`src/rtl/seq_div4.sv`:
```
// seq_div4: 4-bit unsigned restoring divider producing one quotient bit per CALC cycle.
// A zero divisor skips iteration and reports q=F, r=x with dbz set.
module seq_div4 (
    input  logic       clk,
    input  logic       rst,
    input  logic       start,
    input  logic [3:0] x,
    input  logic [3:0] y,
    output logic [3:0] q,
    output logic [3:0] r,
    output logic       busy,
    output logic       done,
    output logic       dbz
);
    typedef enum logic [1:0] {
        IDLE = 2'd0,
        CALC = 2'd1,
        DONE = 2'd2
    } state_t;

    state_t     state_q, state_d;
    logic [4:0] a_q, a_d;
    logic [3:0] quo_q, quo_d;
    logic [3:0] y_q, y_d;
    logic [2:0] count_q, count_d;
    logic [3:0] q_q, q_d;
    logic [3:0] r_q, r_d;
    logic       dbz_q, dbz_d;
    logic       busy_q, busy_d;
    logic       done_q, done_d;

    logic [4:0] a_sh;
    logic [3:0] quo_sh;
    logic [4:0] t_diff;

    // Next-state, datapath iteration and result-load logic.
    always_comb begin
        state_d = state_q;
        a_d     = a_q;
        quo_d   = quo_q;
        y_d     = y_q;
        count_d = count_q;
        q_d     = q_q;
        r_d     = r_q;
        dbz_d   = dbz_q;

        a_sh   = {a_q[3:0], quo_q[3]};
        quo_sh = {quo_q[2:0], 1'b0};
        // Subtract via inverted divisor plus carry-in; bit 4 flags a negative trial.
        t_diff = a_sh + {1'b1, ~y_q} + 5'd1;

        case (state_q)
            IDLE: begin
                if (start) begin
                    if (y != 4'd0) begin
                        y_d     = y;
                        a_d     = 5'd0;
                        quo_d   = x;
                        count_d = 3'd4;
                        state_d = CALC;
                    end else begin
                        q_d     = 4'hF;
                        r_d     = x;
                        dbz_d   = 1'b1;
                        state_d = DONE;
                    end
                end else begin
                    state_d = IDLE;
                end
            end
            CALC: begin
                count_d = count_q - 3'd1;
                if (t_diff[4]) begin
                    a_d   = a_sh;
                    quo_d = quo_sh;
                end else begin
                    a_d   = t_diff;
                    quo_d = quo_sh | 4'd1;
                end
                if (count_q == 3'd1) begin
                    q_d     = quo_d;
                    r_d     = a_d[3:0];
                    dbz_d   = 1'b0;
                    state_d = DONE;
                end else begin
                    state_d = CALC;
                end
            end
            DONE: begin
                state_d = IDLE;
            end
            default: begin
                state_d = IDLE;
            end
        endcase

        busy_d = (state_d == CALC);
        done_d = (state_d == DONE);
    end

    // State and datapath registers with synchronous reset.
    always_ff @(posedge clk) begin
        if (rst) begin
            state_q <= IDLE;
            a_q     <= 5'd0;
            quo_q   <= 4'd0;
            y_q     <= 4'd0;
            count_q <= 3'd0;
            q_q     <= 4'd0;
            r_q     <= 4'd0;
            dbz_q   <= 1'b0;
            busy_q  <= 1'b0;
            done_q  <= 1'b0;
        end else begin
            state_q <= state_d;
            a_q     <= a_d;
            quo_q   <= quo_d;
            y_q     <= y_d;
            count_q <= count_d;
            q_q     <= q_d;
            r_q     <= r_d;
            dbz_q   <= dbz_d;
            busy_q  <= busy_d;
            done_q  <= done_d;
        end
    end

    assign q    = q_q;
    assign r    = r_q;
    assign dbz  = dbz_q;
    assign busy = busy_q;
    assign done = done_q;

endmodule

```
`config.mk`:
```
export PLATFORM = ihp-sg13g2
export DESIGN_NAME = seq_div4
export DESIGN_NICKNAME = d
export VERILOG_FILES = /design/src/rtl/seq_div4.sv
export SDC_FILE = /design/constraint.sdc
export NUM_CORES = 1
export LEC_CHECK = 0
export BUFFER_PORTS_ARGS = -buffer_cell sg13g2_buf_2
export CELL_PAD_IN_SITES_DETAIL_PLACEMENT = 0
export CELL_PAD_IN_SITES_GLOBAL_PLACEMENT = 1
export CORE_ASPECT_RATIO = 1.5
export CORE_MARGIN = 20
export CORE_UTILIZATION = 35
export CTS_CLUSTER_DIAMETER = 200
export DETAILED_ROUTE_END_ITERATION = 12
export PLACE_DENSITY = 0.76
export SLEW_MARGIN = 15
export SYNTH_ARGS = -nofsm -noshare
export SYNTH_HDL_FRONTEND = slang
export SYNTH_SLANG_ARGS = --single-unit
```
`constraint.sdc`:
```
create_clock -name clk -period 1.6 [get_ports clk]
set_clock_uncertainty 0.15 [all_clocks]
set_input_delay 0.16 -clock clk [delete_from_list [all_inputs] [get_ports clk]]
set_output_delay 0.16 -clock clk [all_outputs]
set_load 0.05 [all_outputs]
```
== Yosys cells after proc, flatten, opt, wreduce, memory -nomap -nowiden ==
Index checks and enable logic that the tools add are counted.

* Word-level logic and storage cells: 55
* Input port bits: 11
* Register bits: 28
* Output and inout port bits: 11

* Reductions and logical operators: 6
* Eq/ne operators: 8
* Mux-type cells: 27
* Add/sub/neg operators: 3
* Bitwise logic cells: 1

{| class="wikitable"
|+ Operator list
! kind !! count
|-
| $mux W4 || 11
|-
| $pmux W4 S2 || 4
|-
| $ne A2 B2 Y1 const B || 4
|-
| $mux W2 || 3
|-
| $mux W3 || 2
|-
| $pmux W3 S2 || 1
|-
| $reduce_and A3 Y1 || 2
|-
| $add A5 B1 Y5 const B || 1
|-
| $add A5 B5 Y5 || 1
|-
| $eq A2 B1 Y1 const B || 2
|-
| $mux W1 || 4
|-
| $not A4 Y4 || 1
|-
| $pmux W2 S2 || 1
|-
| $reduce_and A4 Y1 || 1
|-
| $reduce_bool A4 Y1 || 1
|-
| $eq A3 B1 Y1 const B || 1
|-
| $sub A3 B1 Y3 const B || 1
|-
| $eq A2 B2 Y1 const B || 1
|-
| $logic_not A2 Y1 || 1
|-
| $pmux W1 S2 || 1
|-
| $reduce_bool A2 Y1 || 1
|}

== Longest topological paths before layout ==
Gate-level depths: netlist (run 1).

* Depth after elaboration: 6
* Mapped depth: 8
* Mapped depth without buffers: 7

== Least setup slack after synthesis (run 1) ==
OpenSTA, ideal clock, no wires.

* Path kind: register to register
* Start point: register state_q[0]
* End point: register q_q[2] (netlist: q[2])
* Path buffers: 2
* Cell stages (with the launch flop): 7
* Setup time: 129 ps
* Clock period less this slack: 1,383 ps
* Arrival time: 1,104 ps
* Required time: 1,321 ps
* Path slack: 217 ps
* Cell sequence: dfrbpq_1 nor2b_1 buf_1 a22oi_1 buf_1 nor2b_1 nor3_1

* Cells in the longest elaborated chain, start to end: 3
* Elaborated cells on any way between the ends: 8
* Classes of those cells: eq/ne: 4; mux: 1; reduce/logical: 3

{| class="wikitable"
|+ Ends and longest elaborated chain
! what !! RTL line !! source
|-
| start, declared || 21 || <nowiki>state_t state_q, state_d;</nowiki>
|-
| start signal, assigned || 115 || <nowiki>state_q <= state_d;</nowiki>
|-
| $eq A2 B1 Y1 / $logic_not A2 Y1 (equally long branches) || 52 || <nowiki>case (state_q)</nowiki>
|-
| $ne A2 B2 Y1 (no line) / $reduce_bool A2 Y1 (equally long branches) || -- ||
|-
| $reduce_and A4 Y1 (no line) || -- ||
|-
| end signal, assigned || 120 || <nowiki>q_q <= q_d;</nowiki>
|-
| end, declared || 26 || <nowiki>logic [3:0] q_q, q_d;</nowiki>
|}

Several ways; a longest one is shown, not always the timed one.
A chain may end at the register's enable or synchronous reset.

== Worst setup path in the final report (run 1) ==
* Start point: input port y[3]
* End point: register quo_q[3]

* Cells in the longest elaborated chain, start to end: 3

{| class="wikitable"
|+ Ends and longest elaborated chain
! what !! RTL line !! source
|-
| start, declared || 8 || <nowiki>input logic [3:0] y,</nowiki>
|-
| $reduce_bool A4 Y1 || 55 || <nowiki>if (y != 4'd0) begin</nowiki>
|-
| $ne A2 B2 Y1 (no line) || -- ||
|-
| $reduce_and A3 Y1 (no line) || -- ||
|-
| end signal, assigned || 117 || <nowiki>quo_q <= quo_d;</nowiki>
|-
| end, declared || 23 || <nowiki>logic [3:0] quo_q, quo_d;</nowiki>
|}

Every way passes these cells.

==> qor.yml, run 1 <==
clocking:
  insertion_delay_ns: 0.19
  cts_buffers: 5
  numClockSinks: 26
  cts_tree: "done"
  clk_path_buf_depth: 2
  cts_max_level: 2
  clockRootBuffer: "buf_4"
  cts.clk_slew.worst_paths_ns: 0.05
power_and_ir_drop:
  power.switching_mw: 0.310
  p_clk_share_pct: 18.2
  ir_worst_vdd_uv: 6190
  combPwrFrac_pct: 16.4
  p_seq_share_pct: 65.4
  p_int_mw: 1.14
  sw_frac_of_total_pct: 21.4
  total_power_mw: 1.45
  powerDensity_mw_per_mm2: 420
  p_leak_nw: 282
setup_path:
  rr_worst_depth: 7
  crit_top_cell: "a21oi_1"
  crit_path_top_delay_cell: "dlygate4sd3_1"
  cp-end-kind: "flip-flop"
  path_cells: "dlygate4sd3_1 -> buf_2 -> nor4_1 -> inv_1 -> a21oi_1 -> or2_1 -> buf_2 -> a21oi_1 -> a21oi_1 -> nor2_1"
  arrival_ns: 1.49
  worstPathRequired_ns: 1.53
  crit_path_max_incr_delay_ns: 0.36
  critPathMaxFanout: 7
  critPathLaunchType: "primary input"
  crit_type: "in -> reg"
sta:
  setup_viol: 0
  layout_min_cycle_time_ns: 1.56
  max_freq_mhz: 640
  period_share_pct: 97.7
  maxSlewHeadroom_pct: 91.9
  finalSetupTns_ns: 0
  hold_viol_final: 0
  timing.final.max_slew_violations: 0
  hold_slack_ns: 0.0148
  worst_pin_slew_ns: 0.202
  worst_slack_ns: 0.0370
  drv_fanout: 0
floorplanning:
  rows: 28
  n_tap_cell: 0
  die_area_mm2: 0.0174
  ios: 22
  dieHeight_um: 152
  initial_core_util_pct: 37.2
  coreArea_mm2: 0.00782
  die_w_um: 114
final_layout:
  synthToLayoutAreaGrowth_pct: 18.3
  drive_gt1_share_pct: 13.7
  fin_area_mm2: 0.00344
  layout.nets: 274
  fin_cells: 263
  antenna_cells: 0
  post-route-util_pct: 44.0
worst_hold_path:
  whs_path_depth: 3
  hold_path.class: "in -> reg"
yosys:
  yosys_warnings: 1
  syn_inst: 200
  synth-seq-area-share_pct: 43.8
  syn_area_mm2: 0.00291
  synth_ff_type: "dfrbpq_1"
  avgSynthCellArea_um2: 14.5
  synth_seq_cells: 26
  yosysUniqueCellTypes: 29
routing:
  metal4_length_um: 65
  routedWlPerCell_um: 21.7
  finalWirelength_mm: 5.71
  postRouteAntennaNets: 0
  vias: 1522
  firstDrtPassIters: 4
  routed-wl-metal3_mm: 1.99
  drc: 0
  drt-metal2-wl_mm: 3.66
  dr.first_iter.drc_count: 119
  viasPerCell: 5.79
flow_run:
  maxCapViolCount: 0
global_route:
  grt_pass1_vias: 1494
  grt_overflow_total: 0
  grt_pass1_wl_mm: 9.26
  grt_antenna_before_repair: 0
  grt_max_degree: 9
  grt_use_total_pct: 4.80
place:
  place_inst: 254
  postPlaceCellArea_mm2: 0.00332
  portBuffers: 21
  place.gp.congestion: 0.472
  dp_slack_ns: 0.122
  hpwl_mm: 4.62
status:
  status: "completed"
Yosys cell counts (2+ instances only):
library cell	instances	share of area [%]
nor4_1	2	0.75
xnor2_1	4	2.0
and2_1	6	1.9
nand2b_1	8	2.5
a22oi_1	8	3.0
o21ai_1	13	4.1
mux2_1	3	1.9
nor2b_1	9	2.8
nand2_1	15	3.7
a221oi_1	4	2.0
a21o_1	5	2.2
a21oi_1	22	6.9
buf_2	2	0.62
nand3_1	3	0.94
nor2_1	26	6.5
buf_1	6	1.5
dfrbpq_1	26	44
inv_1	10	1.9
nand3b_1	8	3.5
nor3_1	11	3.4
sequential cells by signal, indices dropped and copies added, names as in the netlist:
register and flops:
y_q 4, dbz 1, quo_q 4, q 4, count_q 3, r 4
state_q 2, a_q 4
cell usage in the layout (no fill, tap or decap):
master and n:
buf_1 15, dfrbpq_1 25, a221oi_1 4, o21ai_1 13, nand2_1 15, xnor2_1 4
dlygate4sd3_1 1, nand4_1 1, inv_1 12, or2_1 1, a22oi_1 8, nand2b_2 1
a21oi_2 2, dfrbpq_2 1, tiehi 26, nor2_2 1, nand3b_1 8, nor2b_1 9
a21o_1 5, nor3_1 11, or3_1 1, nand2b_1 8, nor3_2 1, buf_2 24
nand3_1 3, a21oi_1 21, nor4_1 2, buf_4 6, nor2_1 25, and2_1 6
mux2_1 3
power groups by stage:
| stage | logic [mW] | clock network, mW | registers [mW] |
|---|---|---|---|
| 2_1_floorplan | 0.155 | 0 | 0.969 |
| 3_3_place_gp | 0.231 | 0 | 0.957 |
| 3_5_place_dp | 0.230 | 0 | 0.959 |
| 4_1_cts | 0.233 | 0.275 | 0.945 |
| 5_1_grt | 0.262 | 0.298 | 0.949 |
| 6_report | 0.237 | 0.263 | 0.946 |
kinds of logic after synthesis:
logic type / after synthesis / synth area share [%]
DFF: 26 / 43.8
xor gates and xnor gates: 4 / 2.00
and+or+nand+nor: 93 / 28.2
other: 1 / 0.250
AOI/OAI and AO/OA: 53 / 18.6
muxes: 3 / 1.87
buffers and inverters: 20 / 5.30
layout make-up:
cell class	instances	area, µm²
multi-input combinational	153	1480
clock inverter	2	10.9
timing repair buffer	41	357
clock buffer	5	72.6
inverter	10	54.4
tie	26	189
sequential	26	1280
fill	511	4380
repair_timing:
action | in CTS | in global routing
hold buffers | 1 | 0
hold endpoints to repair | 1 | 0
setup buffers | 0 | 1
endpoints found under the setup margin | 0 | 5
resized for setup | 0 | 5
worst paths after layout:
| path | startpoint | end | slack [ns] |
|---|---|---|---|
| worst max-delay path | y[3] | quo_q[3] | 0.04 |
| worst min-delay path | y[1] | y_q[1] | 0.01 |
| worst max register to register | y_q[1] | r[3] | 0.15 |
| worst min register to register | q[3] | q[3] | 0.17 |
critical path, delay by kind of cell:
family          cells  cell delay (ns)
simple gates        3             0.41
compound gates      3             0.23
buf+inv             4             0.70
routing by layer:
layer   track usage, %  vias to the layer above  share of wire [%]
Metal3            6.21                       24                 35
Metal4               0                        0                1.1
Metal1               -                      817                  -
Metal2            13.7                      681                 64
Metal5               0                        -                  0
(Power assumes the default switching activity.)
==> inputs of run 2 (changes only) <==
- HOLD_SLACK_MARGIN: default -> 0.12
==> run 2 against run 1 <==
  * Total power increased by 0.73%
  * Core utilization grew 1.8 points
  * Count of clock-buffer cells in the layout unchanged
  * Worst hold slack improved by 0.12 ns
  * Global-route usage about the same
  * Sequential share of layout area is 1.5 points lower
  * Sequential power about the same
  * Combinational power up 5%
  * Design area up 4.2%
==> qor.yml, run 2 (synthesized netlist as in run 1, its figures left out) <==
sta:
  hold_viol_final: 0  # unchanged
  setup_viol: 0  # unchanged
  maxSlewHeadroom_pct: 91.9  # about the same
  timing.final.max_slew_violations: 0  # unchanged
  period_share_pct: 92.3  # -5.4 points
  worst_slack_ns: 0.123  # +0.0862 ns
  worst_pin_slew_ns: 0.202  # -0.000130 ns
  hold_slack_ns: 0.137  # +0.122 ns
  grt_setup_unrepaired: "false"
  drv_fanout: 0  # unchanged
  max_freq_mhz: 677  # +5.8%
  finalSetupTns_ns: 0  # unchanged
  layout_min_cycle_time_ns: 1.48  # -0.0862 ns
global_route:
  grt_max_degree: 9  # unchanged
  grt_overflow_total: 0  # unchanged
  grt_antenna_before_repair: 0  # unchanged
  grt_use_total_pct: 4.83  # +0.036 points
  grt_pass1_vias: 1514  # +1.3%
  grt_pass1_wl_mm: 9.33  # +0.78%
routing:
  dr.first_iter.drc_count: 93  # -22%
  firstDrtPassIters: 6  # +2
  drc: 0  # unchanged
  routedWlPerCell_um: 21.4  # -1.5%
  finalWirelength_mm: 5.80  # +1.5%
  viasPerCell: 5.71  # -1.4%
  postRouteAntennaNets: 0  # unchanged
  vias: 1547  # +1.6%
setup_path:
  critPathMaxFanout: 7  # unchanged
  worstPathRequired_ns: 1.51  # -0.02 ns
  startpoint: "y[3]"
  cp-end-kind: "flip-flop"
  reg2reg_to: "r[1]"
  crit_type: "in -> reg"
  rr_worst_depth: 7  # unchanged
  rr_startpoint: "a_q[1]"
  critPathLaunchType: "primary input"
  arrival_ns: 1.39  # -0.10 ns
  ff2ff_setup_slack_ns: 0.14  # about the same
  cp-endpoint: "q[1]"
final_layout:
  final_cell_mix: "tiehi (26), nor2_1 (25), dfrbpq_1 (25)"
  synthToLayoutAreaGrowth_pct: 23.3
  drive_gt1_share_pct: 14.0  # +0.33 points
  antenna_cells: 0  # unchanged
  mostFrequentLayoutCell: "tiehi"
  layout.nets: 282  # +2.9%
  post-route-util_pct: 45.8  # +1.8 points
status:
  status: "completed"
clocking:
  cts.clk_slew.worst_paths_ns: 0.05  # about the same
  clk_path_buf_depth: 2  # unchanged
  cts_tree: "done"
  clockRootBuffer: "buf_4"
  insertion_delay_ns: 0.19  # about the same
  cts_max_level: 2  # unchanged
  cts_buffers: 5  # unchanged
  numClockSinks: 26  # unchanged
floorplanning:
  dieHeight_um: 152  # unchanged
  ios: 22  # unchanged
  coreArea_mm2: 0.00782  # unchanged
  initial_core_util_pct: 37.2  # unchanged
  n_tap_cell: 0  # unchanged
  rows: 28  # unchanged
  die_w_um: 114  # unchanged
  die_area_mm2: 0.0174  # unchanged
place:
  hpwl_mm: 4.62  # unchanged
  place.gp.congestion: 0.472  # unchanged
  dp_slack_ns: 0.122  # unchanged
  portBuffers: 21  # unchanged
power_and_ir_drop:
  ir_worst_vdd_uv: 6190  # about the same
  p_leak_nw: 278  # -1.5%
  powerDensity_mw_per_mm2: 406  # -3.3%
flow_run:
  maxCapViolCount: 0  # unchanged
worst_hold_path:
  hp-start: "y[0]"
  hold_path.class: "in -> reg"
## run 2: worst min path at each step
stage	endpoint	slack, ns	cells after the start
2_1_floorplan	y_q[3]	0.12	2
3_3_place_gp	q[3]	0.15	2
3_5_place_dp	r[3]	0.15	2
4_1_cts	dbz	0.15	5
5_1_grt	dbz	0.15	5
6_report	dbz	0.14	5
## run 2: routing by layer
metal / wire (µm) / track usage, % / up-vias
Metal1: - / - / 832
Metal2: 3750 / 13.9 / 692
Metal3: 1980 / 6.16 / 23
Metal4: 61 / 0 / 0
Metal5: 0 / 0 / -
## run 2: area by class of cell
class,count,area (µm²)
fillers,493,4240
multi-input cells,153,1500
flip-flops and latches,26,1280
repair buffers,49,488
tie cells,26,189
clock buffers,5,72.6
inverters,10,54.4
clock inverters,2,10.9
## run 2: metrics by stage
| stage | area, µm² | instances | power (mW) |
|---|---|---|---|
| 6_report | 3590 | 271 | 1.46 |
| 5_1_grt | 3590 | 271 | 1.52 |
| 4_1_cts | 3550 | 270 | 1.47 |
| 3_5_place_dp | 3320 | 254 | 1.19 |
| 3_3_place_gp | 3320 | 254 | 1.19 |
| 2_1_floorplan | 3090 | 225 | 1.12 |
## run 2: repair_timing
action / in CTS / in global routing
hold buffers: 9 / 0
gates resized for setup: 0 / 7
endpoints found under the hold margin: 12 / 0
setup buffers: 0 / 1
setup endpoints to repair: 0 / 9
## run 2: power by group
| group | total [mW] | internal, mW | switching (mW) |
|---|---|---|---|
| Combinational | 0.250 | 0.104 | 0.145 |
| Clock | 0.261 | 0.119 | 0.141 |
| Sequential | 0.946 | 0.924 | 0.0225 |
| Total | 1.46 | 1.15 | 0.309 |
## run 2: worst max-delay path, stage by stage
cell and delay [ns]:
dlygate4sd3_1 0.36, buf_2 0.08, nor4_2 0.14, buf_2 0.12, a22oi_1 0.09, buf_4 0.12
buf_1 0.12, nor2b_1 0.10, nor3_1 0.09
